$ cat config.mk
export PLATFORM = ihp-sg13g2
export DESIGN_NAME = tbb_bus_writer
export DESIGN_NICKNAME = d
export VERILOG_FILES = /design/src/rtl/tbb_bus_writer.sv
export SDC_FILE = /design/constraint.sdc
export NUM_CORES = 1
export LEC_CHECK = 0
export BUFFER_PORTS_ARGS = -buffer_cell sg13g2_buf_2
export CAP_MARGIN = 40
export CORE_ASPECT_RATIO = 1.25
export CORE_UTILIZATION = 35
export CTS_CLUSTER_SIZE = 7
export DETAILED_ROUTE_END_ITERATION = 6
export HOLD_SLACK_MARGIN = 0.15
export SYNTH_ARGS = -nofsm -noshare
export SYNTH_HDL_FRONTEND = slang
export SYNTH_SLANG_ARGS = --single-unit
$ cat constraint.sdc
create_clock -name CLK -period 1.8 [get_ports CLK]
set_input_delay 0.27 -clock CLK [delete_from_list [all_inputs] [get_ports CLK]]
set_output_delay 0.27 -clock CLK [all_outputs]
set_load 0.02 [all_outputs]
$ cat src/rtl/tbb_bus_writer.sv
// -----------------------------------------------------------------------------
// tbb_bus_writer
//
// Host-side initiator for the tbb1143 4-bit register-write bus (D[3:0], A0, WR).
// Byte commands arrive over a valid/ready handshake. Each command becomes one
// nibble write (low nibble) or two (low, then high), each built from a
// SETUP / STROBE / HOLD sequence with programmable cycle counts.
//
// Build option:
//   TBB_WR_FIFO_EN  defined   : FIFO_DEPTH-entry command FIFO in front of the
//                               FSM; commands can be accepted mid-transfer.
//                   undefined : single command register; cmd_ready is high
//                               only in IDLE or on the final HOLD cycle.
//
// Parameters:
//   SETUP_CYC   cycles D/A0 are stable before WR rises   (1..255)
//   PULSE_CYC   cycles WR is high                         (1..255)
//   HOLD_CYC    cycles D/A0 are held after WR falls       (1..255)
//   FIFO_DEPTH  command FIFO entries, power of 2, >= 2    (FIFO build only)
//
// Ports:
//   CLK        in   rising-edge clock
//   RST        in   synchronous reset, active-high
//   cmd_valid  in   command offered
//   cmd_ready  out  command accepted on an edge with cmd_valid & cmd_ready
//   cmd_data   in   [3:0] low nibble, [7:4] high nibble
//   cmd_a0     in   A0 level for every nibble of this command
//   cmd_wide   in   1: low then high nibble, 0: low nibble only
//   D          out  bus data
//   A0         out  bus address select
//   WR         out  write strobe, active-high
//   busy       out  FSM not idle, or a command is queued
//   wr_count   out  completed nibble writes, wraps 255 -> 0
// -----------------------------------------------------------------------------
module tbb_bus_writer #(
  parameter int unsigned SETUP_CYC  = 1,
  parameter int unsigned PULSE_CYC  = 2,
  parameter int unsigned HOLD_CYC   = 1,
  parameter int unsigned FIFO_DEPTH = 4
) (
  input  logic       CLK,
  input  logic       RST,
  input  logic       cmd_valid,
  output logic       cmd_ready,
  input  logic [7:0] cmd_data,
  input  logic       cmd_a0,
  input  logic       cmd_wide,
  output logic [3:0] D,
  output logic       A0,
  output logic       WR,
  output logic       busy,
  output logic [7:0] wr_count
);

  // ---------------------------------------------------------------------------
  // Elaboration-time parameter checks
  // ---------------------------------------------------------------------------
  if (SETUP_CYC < 1 || SETUP_CYC > 255) begin : g_chk_setup
    $error("tbb_bus_writer: SETUP_CYC must be in 1..255");
  end
  if (PULSE_CYC < 1 || PULSE_CYC > 255) begin : g_chk_pulse
    $error("tbb_bus_writer: PULSE_CYC must be in 1..255");
  end
  if (HOLD_CYC < 1 || HOLD_CYC > 255) begin : g_chk_hold
    $error("tbb_bus_writer: HOLD_CYC must be in 1..255");
  end
  if (FIFO_DEPTH < 2 || (FIFO_DEPTH & (FIFO_DEPTH - 1)) != 0) begin : g_chk_depth
    $error("tbb_bus_writer: FIFO_DEPTH must be a power of 2, at least 2");
  end

  // Per-state counters run 0 .. N-1; these are the terminal values.
  localparam logic [7:0] SETUP_LAST = 8'(SETUP_CYC - 1);
  localparam logic [7:0] PULSE_LAST = 8'(PULSE_CYC - 1);
  localparam logic [7:0] HOLD_LAST  = 8'(HOLD_CYC - 1);

  typedef enum logic [1:0] {
    ST_IDLE,
    ST_SETUP,
    ST_STROBE,
    ST_HOLD
  } state_e;

  typedef struct packed {
    logic [7:0] data;
    logic       a0;
    logic       wide;
  } cmd_t;

  // ---------------------------------------------------------------------------
  // Signals
  // ---------------------------------------------------------------------------
  state_e     state_q, state_d;
  logic [7:0] cnt_q, cnt_d;
  cmd_t       cur_q, cur_d;        // command being serialised
  logic       hi_q, hi_d;          // 1 while sending the high nibble
  logic [3:0] d_q, d_d;
  logic       a0_q, a0_d;
  logic       wr_q, wr_d;
  logic [7:0] wr_count_q, wr_count_d;
  logic       busy_q, busy_d;
  logic       cmd_ready_q, cmd_ready_d;

  cmd_t       in_cmd;
  logic       push;                // handshake completes on this edge
  logic       q_valid;             // a command is waiting in the queue
  cmd_t       q_head;
  logic       q_valid_d;           // queue occupancy after this edge
  logic       q_pop;               // FSM takes the queue head on this edge
  logic       bypass;              // FSM takes the incoming command directly
  logic       take;
  cmd_t       next_cmd;
  logic       final_hold_d;        // next cycle is the last HOLD cycle of the command

  assign in_cmd = {cmd_data, cmd_a0, cmd_wide};
  assign push   = cmd_valid & cmd_ready_q;

  // ---------------------------------------------------------------------------
  // Bus FSM: next state and registered-output values
  // ---------------------------------------------------------------------------
  // NOTE: every variable gets a default at the top of the block so that no
  // path through the case leaves it unassigned, which would infer a latch.
  always_comb begin
    state_d    = state_q;
    cnt_d      = cnt_q + 8'd1;
    cur_d      = cur_q;
    hi_d       = hi_q;
    d_d        = d_q;
    a0_d       = a0_q;
    wr_d       = wr_q;
    wr_count_d = wr_count_q;
    q_pop      = 1'b0;
    bypass     = 1'b0;
    take       = 1'b0;
    next_cmd   = q_head;

    unique case (state_q)
      ST_IDLE: begin
        cnt_d = '0;
        // Starting from IDLE always goes through the queue, giving a fixed
        // one-cycle latency from acceptance to D/A0 valid.
        if (q_valid) begin
          q_pop = 1'b1;
          take  = 1'b1;
        end
      end

      ST_SETUP: begin
        if (cnt_q == SETUP_LAST) begin
          state_d = ST_STROBE;
          cnt_d   = '0;
          wr_d    = 1'b1;
        end
      end

      ST_STROBE: begin
        if (cnt_q == PULSE_LAST) begin
          state_d = ST_HOLD;
          cnt_d   = '0;
          wr_d    = 1'b0;
        end
      end

      ST_HOLD: begin
        if (cnt_q == HOLD_LAST) begin
          wr_count_d = wr_count_q + 8'd1;
          cnt_d      = '0;
          if (cur_q.wide && !hi_q) begin
            state_d = ST_SETUP;
            hi_d    = 1'b1;
            d_d     = cur_q.data[7:4];
          end else if (q_valid) begin
            q_pop = 1'b1;
            take  = 1'b1;
          end else if (push) begin
            // A command accepted on this very edge starts straight away,
            // so back-to-back traffic has no IDLE gap.
            bypass   = 1'b1;
            take     = 1'b1;
            next_cmd = in_cmd;
          end else begin
            state_d = ST_IDLE;
            d_d     = '0;
            a0_d    = 1'b0;
          end
        end
      end

      default: begin
        state_d = ST_IDLE;
        cnt_d   = '0;
        wr_d    = 1'b0;
        d_d     = '0;
        a0_d    = 1'b0;
      end
    endcase

    if (take) begin
      state_d = ST_SETUP;
      cnt_d   = '0;
      cur_d   = next_cmd;
      hi_d    = 1'b0;
      d_d     = next_cmd.data[3:0];
      a0_d    = next_cmd.a0;
      wr_d    = 1'b0;
    end

    final_hold_d = (state_d == ST_HOLD) && (cnt_d == HOLD_LAST) &&
                   (!cur_d.wide || hi_d);
  end

  assign busy_d = (state_d != ST_IDLE) || q_valid_d;

  // ---------------------------------------------------------------------------
  // Command queue
  // ---------------------------------------------------------------------------
`ifdef TBB_WR_FIFO_EN
  localparam int unsigned PTR_W = $clog2(FIFO_DEPTH);
  localparam logic [PTR_W:0] CNT_FULL = (PTR_W + 1)'(FIFO_DEPTH);

  cmd_t             mem_q [FIFO_DEPTH];
  logic [PTR_W-1:0] rd_ptr_q, rd_ptr_d;
  logic [PTR_W-1:0] wr_ptr_q, wr_ptr_d;
  logic [PTR_W:0]   count_q, count_d;
  logic             fifo_wr;

  assign fifo_wr = push & ~bypass;
  assign q_valid = (count_q != '0);
  assign q_head  = mem_q[rd_ptr_q];

  always_comb begin
    rd_ptr_d  = rd_ptr_q + PTR_W'(q_pop);
    wr_ptr_d  = wr_ptr_q + PTR_W'(fifo_wr);
    count_d   = count_q + (PTR_W + 1)'(fifo_wr) - (PTR_W + 1)'(q_pop);
    q_valid_d = (count_d != '0);
    // Ready is also raised when a pop is certain on the next edge, so a
    // full FIFO still accepts a push that coincides with a pop.
    cmd_ready_d = (count_d != CNT_FULL) || final_hold_d || (state_d == ST_IDLE);
  end

  always_ff @(posedge CLK) begin
    if (RST) begin
      rd_ptr_q <= '0;
      wr_ptr_q <= '0;
      count_q  <= '0;
    end else begin
      rd_ptr_q <= rd_ptr_d;
      wr_ptr_q <= wr_ptr_d;
      count_q  <= count_d;
    end
  end

  // NOTE: the FIFO storage is deliberately not reset; the pointers and count
  // define which entries are meaningful, so clearing the array buys nothing.
  always_ff @(posedge CLK) begin
    if (fifo_wr) begin
      mem_q[wr_ptr_q] <= in_cmd;
    end
  end
`else
  logic pend_valid_q, pend_valid_d;
  cmd_t pend_q, pend_d;

  assign q_valid = pend_valid_q;
  assign q_head  = pend_q;

  always_comb begin
    pend_valid_d = pend_valid_q;
    pend_d       = pend_q;
    if (q_pop) begin
      pend_valid_d = 1'b0;
    end
    if (push && !bypass) begin
      pend_valid_d = 1'b1;
      pend_d       = in_cmd;
    end
    q_valid_d   = pend_valid_d;
    cmd_ready_d = ((state_d == ST_IDLE) && !pend_valid_d) || final_hold_d;
  end

  always_ff @(posedge CLK) begin
    if (RST) begin
      pend_valid_q <= 1'b0;
    end else begin
      pend_valid_q <= pend_valid_d;
    end
  end

  always_ff @(posedge CLK) begin
    pend_q <= pend_d;
  end
`endif

  // ---------------------------------------------------------------------------
  // State and output registers
  // ---------------------------------------------------------------------------
  // NOTE: sequential blocks use non-blocking assignments so every flop samples
  // the pre-edge values; the combinational blocks above use blocking ones.
  always_ff @(posedge CLK) begin
    if (RST) begin
      state_q     <= ST_IDLE;
      cnt_q       <= '0;
      hi_q        <= 1'b0;
      d_q         <= '0;
      a0_q        <= 1'b0;
      wr_q        <= 1'b0;
      wr_count_q  <= '0;
      busy_q      <= 1'b0;
      cmd_ready_q <= 1'b0;
    end else begin
      state_q     <= state_d;
      cnt_q       <= cnt_d;
      hi_q        <= hi_d;
      d_q         <= d_d;
      a0_q        <= a0_d;
      wr_q        <= wr_d;
      wr_count_q  <= wr_count_d;
      busy_q      <= busy_d;
      cmd_ready_q <= cmd_ready_d;
    end
  end

  // Command payload is only meaningful while the FSM is active.
  always_ff @(posedge CLK) begin
    cur_q <= cur_d;
  end

  assign D         = d_q;
  assign A0        = a0_q;
  assign WR        = wr_q;
  assign busy      = busy_q;
  assign wr_count  = wr_count_q;
  assign cmd_ready = cmd_ready_q;

endmodule
### Word level (Yosys, flattened, before mapping)

Index checks and enable logic that the tools add are counted.
Widths: inputs -> output; s select.

* register bits: 47

* add/sub/neg operators: 2
* equality and inequality tests: 12
* muxes and demuxes: 52
* bitwise logic cells: 1
* reduce and logical (&&, ||, !) cells: 26

Operator list (count)
* $mux 10: 5
* $mux 1: 26
* $mux 4: 6
* $mux 8: 3
* $pmux 8 s3: 1
* $add 8x1->8 const B: 2
* $logic_not 8->1: 2
* $mux 2: 7
* $eq 8x1->1 const B: 1
* $ne 2x2->1 const B: 4
* $reduce_bool 2->1: 4
* $eq 2x2->1 const B: 3
* $pmux 1 s2: 3
* $pmux 2 s3: 1
* $logic_and 1x1->1: 5
* $reduce_and 5->1: 1
* $logic_not 1->1: 4
* $logic_not 2->1: 2
* $reduce_and 4->1: 1
* $reduce_or 2->1: 2
* $logic_or 1x1->1: 3
* $ne 3x1->1 const B: 1
* $ne 3x2->1 const B: 1
* $reduce_and 3->1: 1
* other kinds (4): 4

### Depth between registers and ports, before layout

* word-level depth: 12
* depth in mapped cells: 8
* gate-level depth less buffers: 6

### Worst setup path before layout

No wires, ideal clock.

* path kind: flip-flop to flip-flop
* start: register cnt_q[2]
* end: register wr_count_q[7], in the netlist wr_count[7]
* arrival time: 1314 ps
* required time: 1674 ps
* setup slack: 359 ps
* stages on the path, launching flop included: 8
* path buffers: 1
* clock period less this slack: 1441 ps
* path through: dfrbpq_1 > nor4_2 > and4_2 > buf_8 > and4_2 > nand4_1 > or3_1 > a21oi_1

* longest elaborated chain between the ends: 2

Ends and longest elaborated chain
* start: declaration: RTL line 93 `logic [7:0] cnt_q, cnt_d;`
* start signal: assignment: RTL line 311 `cnt_q <= cnt_d;`
* $logic_not 8->1: RTL line 164 `if (cnt_q == HOLD_LAST) begin`
* $reduce_and 2->1 (no source line)
* end signal: assignment: RTL line 316 `wr_count_q <= wr_count_d;`
* end: declaration: RTL line 99 `logic [7:0] wr_count_q, wr_count_d;`

No other way between the ends.
A chain may end at the register's enable or synchronous reset.

### Worst setup path in the final report

* start: register state_q[0]
* end: register wr_count_q[7], in the netlist wr_count[7]

* longest elaborated chain between the ends: 2

Ends and longest elaborated chain
* start: declaration: RTL line 92 `state_e state_q, state_d;`
* start signal: assignment: RTL line 310 `state_q <= state_d;`
* $eq 2x2->1: RTL line 136 `unique case (state_q)`
* $reduce_and 2->1 (no source line)

No other way between the ends.

==> insert_results.sql <==
INSERT INTO impl_metrics (metric_group, metric, value, unit) VALUES
('critical_path', 'worstSetupStartpointType', 'register', ''),
('drt', 'metal2_length', '3.68', 'mm'),
('global_route', 'grt.overflow.total', '0', ''),
('drt', 'route.detailed.drc', '0', ''),
('clocking', 'clock_tree.root_cell', 'sg13g2_buf_4', ''),
('clocking', 'tritoncts_clock_tree', 'done', ''),
('timing', 'min_period_over_period', '87.7', '%'),
('layout', 'antenna_cells', '0', ''),
('clocking', 'clock_latency', '230', 'ps'),
('global_route', 'grt_first_pass_wirelength', '10.0', 'mm'),
('timing', 'skew', '3.17', 'ps'),
('drt', 'num_vias', '1561', ''),
('drt', 'wl_per_cell', '21.8', 'um'),
('yosys', 'ys_seq_area_share', '53.8', '%'),
('drt', 'drt_first_iter_violations', '83', ''),
('clocking', 'cts_setup_buffers', '0', ''),
('yosys', 'netlist-cell-type-count', '28', ''),
('timing', 'max_freq', '0.634', 'GHz'),
('critical_path', 'r2r_cells', '6', ''),
('clocking', 'hold_buffers', '0', ''),
('flow_run', 'timing.max_cap.violations', '0', ''),
('power', 'power_leakage', '393', 'nW'),
('hold_path', 'min-delay-start', 'RST', ''),
('floorplan', 'die_width', '130', 'um'),
('clocking', 'tritoncts_buffers', '9', ''),
('placement', 'detailedPlacementHpwl', '4.88', 'mm'),
('critical_path', 'ff2ff_setup_slack', '220', 'ps'),
('layout', 'area_delta_synth_final', '17.7', '%'),
('global_route', 'grt_pass1_vias', '1648', ''),
('floorplan', 'rows', '30', ''),
('floorplan', 'chipHeight', '153', 'um'),
('clocking', 'post_cts.resized_instances', '0', ''),
('hold_path', 'worstHoldPathCells', '2', ''),
('yosys', 'syn_area_per_cell', '18.9', 'um2'),
('power', 'power_density', '474', 'nW/um2'),
('timing', 'final_hold_viol_count', '0', ''),
('floorplan', 'die_area', '19800', 'um2'),
('clocking', 'clockBufferDepth', '2', ''),
('placement', 'gp_congestion', '0.470', ''),
('timing', 'drv_slew', '0', ''),
('critical_path', 'crit_required', '1910', 'ps'),
('drt', 'metal4WireLength', '54', 'um'),
('floorplan', 'start_util', '36.7', '%'),
('global_route', 'pin_count_of_the_biggest_net_entering_global_routing', '9', ''),
('yosys', 'netlist_instances', '207', ''),
('global_route', 'initial_antenna_violation_count', '0', ''),
('clocking', 'numClockSinks', '43', ''),
('critical_path', 'timing_worst_setup_path_type', 'register to register', ''),
('drt', 'metal3_wirelength', '2.58', 'mm'),
('timing', 'totalNegativeSetupSlack', '0', 'ps'),
('yosys', 'ys.warnings.count', '1', ''),
('global_route', 'grtUsageTotal', '4.72', '%'),
('power', 'vdd_drop_max', '3.27', 'mV'),
('drt', 'drt_pass1_iterations', '4', ''),
('critical_path', 'worstSetupEndpointType', 'register', ''),
('timing', 'slew_headroom', '90.3', '%'),
('floorplan', 'core', '10700', 'um2'),
('timing', 'fanout_violations', '0', ''),
('layout', 'fin_nets', '300', ''),
('clocking', 'clk_pin_slew_worst_setup_hold_paths', '50', 'ps'),
('layout', 'post-route-util', '43.1', '%'),
('critical_path', 'critical_path.max_fanout', '8', ''),
('timing', 'final_critical_period', '1580', 'ps'),
('hold_path', 'hold_path.class', 'primary input to register', ''),
('critical_path', 'timing.critical_path.arrival', '1690', 'ps'),
('yosys', 'mappedNetlistArea', '3910', 'um2'),
('status', 'outcome', 'finished, final reports clean', ''),
('layout', 'share_of_cells_above_drive_strength_1', '14.1', '%'),
('floorplan', 'count_of_boundary_i_o_pins', '29', ''),
('clocking', 'h-tree-depth', '3', ''),
('drt', 'routed_wirelength', '6.31', 'mm'),
('drt', 'postRouteAntennaNets', '0', ''),
('floorplan', 'floorplan.tapcells', '0', ''),
('timing', 'finalSetupViolCount', '0', ''),
('drt', 'post_drt_via_cell_ratio', '5.38', ''),
('timing', 'grt_setup_unrepaired', 'no', ''),
('timing', 'tightestPinTransition', '243', 'ps'),
('placement', 'io_buffers', '28', ''),
('critical_path', 'crit-reg2reg-capture', 'wr_count[7]$_SDFFE_PP0P_', ''),
('hold_path', 'end_point_of_the_worst_hold_path', 'busy$_SDFF_PP0_', ''),
('critical_path', 'rr_startpoint', 'state_q[0]$_SDFF_PP0_', ''),
('yosys', 'postSynthRegisterBits', '43', '');
-- stage by stage --
| stage | instance area [um2] | hold slack (ps) | total power [mW] | instances | setup WS, ps |
|---|---|---|---|---|---|
| 6_report | 4600 | 211 | 2.18 | 290 | 222 |
| 4_1_cts | 4600 | 200 | 2.20 | 290 | 221 |
| 3_3_place_gp | 4450 | 288 | 1.78 | 276 | 288 |
| 2_1_floorplan | 4220 | 272 | 1.71 | 249 | 359 |
| 3_5_place_dp | 4450 | 297 | 1.79 | 276 | 243 |
| 5_1_grt | 4600 | 195 | 2.28 | 290 | 94.5 |
-- how the worst max path moves through the flow --
stage	from	to	slack [ps]	depth (start not counted)
after floorplan	cnt_q[2]$_SDFF_PP0_	wr_count[7]$_SDFFE_PP0P_	360	7
after detailed placement	state_q[0]$_SDFF_PP0_	wr_count[7]$_SDFFE_PP0P_	240	6
after global routing	cnt_q[2]$_SDFF_PP0_	D[2]$_SDFFE_PP0P_	90	7
after CTS	state_q[0]$_SDFF_PP0_	wr_count[7]$_SDFFE_PP0P_	220	6
after global placement	cnt_q[2]$_SDFF_PP0_	wr_count[7]$_SDFFE_PP0P_	290	6
final	state_q[0]$_SDFF_PP0_	wr_count[7]$_SDFFE_PP0P_	220	6
-- cell families after synthesis --
family / share of synthesized area (%)
other: 0.186
flip-flops: 53.8
multiplexers: 12.1
AND/OR/NAND/NOR: 18.1
buffers and inverters: 3.34
AO/OA/AOI/OAI: 7.28
XOR/XNOR: 5.19
-- cells in the mapped netlist (all sizes together) --
master | count | area share [%]
and3 | 1 | 0.32
a21oi | 14 | 3.2
xnor2 | 5 | 1.9
nor2b | 7 | 1.6
dfrbpq | 43 | 54
mux2 | 26 | 12
a21o | 2 | 0.65
nor3 | 7 | 1.6
buf | 11 | 2.5
nand2 | 10 | 1.9
xor2 | 9 | 3.3
inv | 6 | 0.83
nand4 | 3 | 0.83
or3 | 1 | 0.32
or2 | 1 | 0.23
tiehi | 1 | 0.19
and2 | 5 | 1.2
nor2 | 26 | 4.8
a221oi | 6 | 2.2
and4 | 4 | 1.6
o21ai | 5 | 1.2
nand3 | 9 | 2.1
nor4 | 3 | 1.1
nand2b | 2 | 0.46
-- cell type report --
cell class / instances / area (um2)
sequential: 43 / 2110
fill: 676 / 6070
clock buffer: 9 / 131
tie: 43 / 312
timing repair buffer: 38 / 327
clock inverter: 5 / 27.2
multi-input combinational: 146 / 1670
inverter: 6 / 32.7
-- critical path, cell delays in order, from the launching register on --
cell and delay, ps:
sg13g2_dfrbpq_1 230, sg13g2_nor2b_1 210, sg13g2_and4_2 300, sg13g2_and4_2 240, sg13g2_nand4_1 210, sg13g2_or3_1 180
sg13g2_a21oi_1 70
-- power by group --
group / internal [mW] / total [mW] / switching, mW
registers: 1.47 / 1.52 / 0.0490
clock network: 0.192 / 0.413 / 0.221
logic: 0.135 / 0.251 / 0.116
total: 1.79 / 2.18 / 0.386
-- cell usage in the layout (no fill, tap or decap), types with 2 or more instances in the layout --
cell type and instances:
sg13g2_and4_2 3, sg13g2_a221oi_1 6, sg13g2_buf_2 28, sg13g2_mux2_1 26
sg13g2_o21ai_1 5, sg13g2_inv_1 11, sg13g2_nor3_1 7, sg13g2_nor4_1 2
sg13g2_xor2_1 9, sg13g2_xnor2_1 5, sg13g2_nor2_1 26, sg13g2_a21oi_1 14
sg13g2_buf_1 10, sg13g2_and2_1 5, sg13g2_nand2_1 10, sg13g2_tiehi 43
sg13g2_buf_4 9, sg13g2_dfrbpq_1 43, sg13g2_nor2b_1 7, sg13g2_nand2b_1 2
sg13g2_a21o_1 2, sg13g2_nand3_1 9, sg13g2_nand4_1 3
-- registers in the layout, summed over array words and instances (netlist names) --
register	count
wr_count	8
busy	1
A0	1
WR	1
state_q	2
pend_valid_q	1
D	4
cnt_q	8
cur_q	5
hi_q	1
pend_q	10
cmd_ready	1
-- per-layer routing --
metal   vias to the layer above  share of wire [%]  global-route usage (%)
Metal1                      874                  -                       -
Metal2                      672                 58                    12.6
Metal3                       15                 41                    6.77
Metal4                        0               0.86                  0.0457
Metal5                        -                  0                       0
No activity file was read; power rests on OpenSTA's default activity.
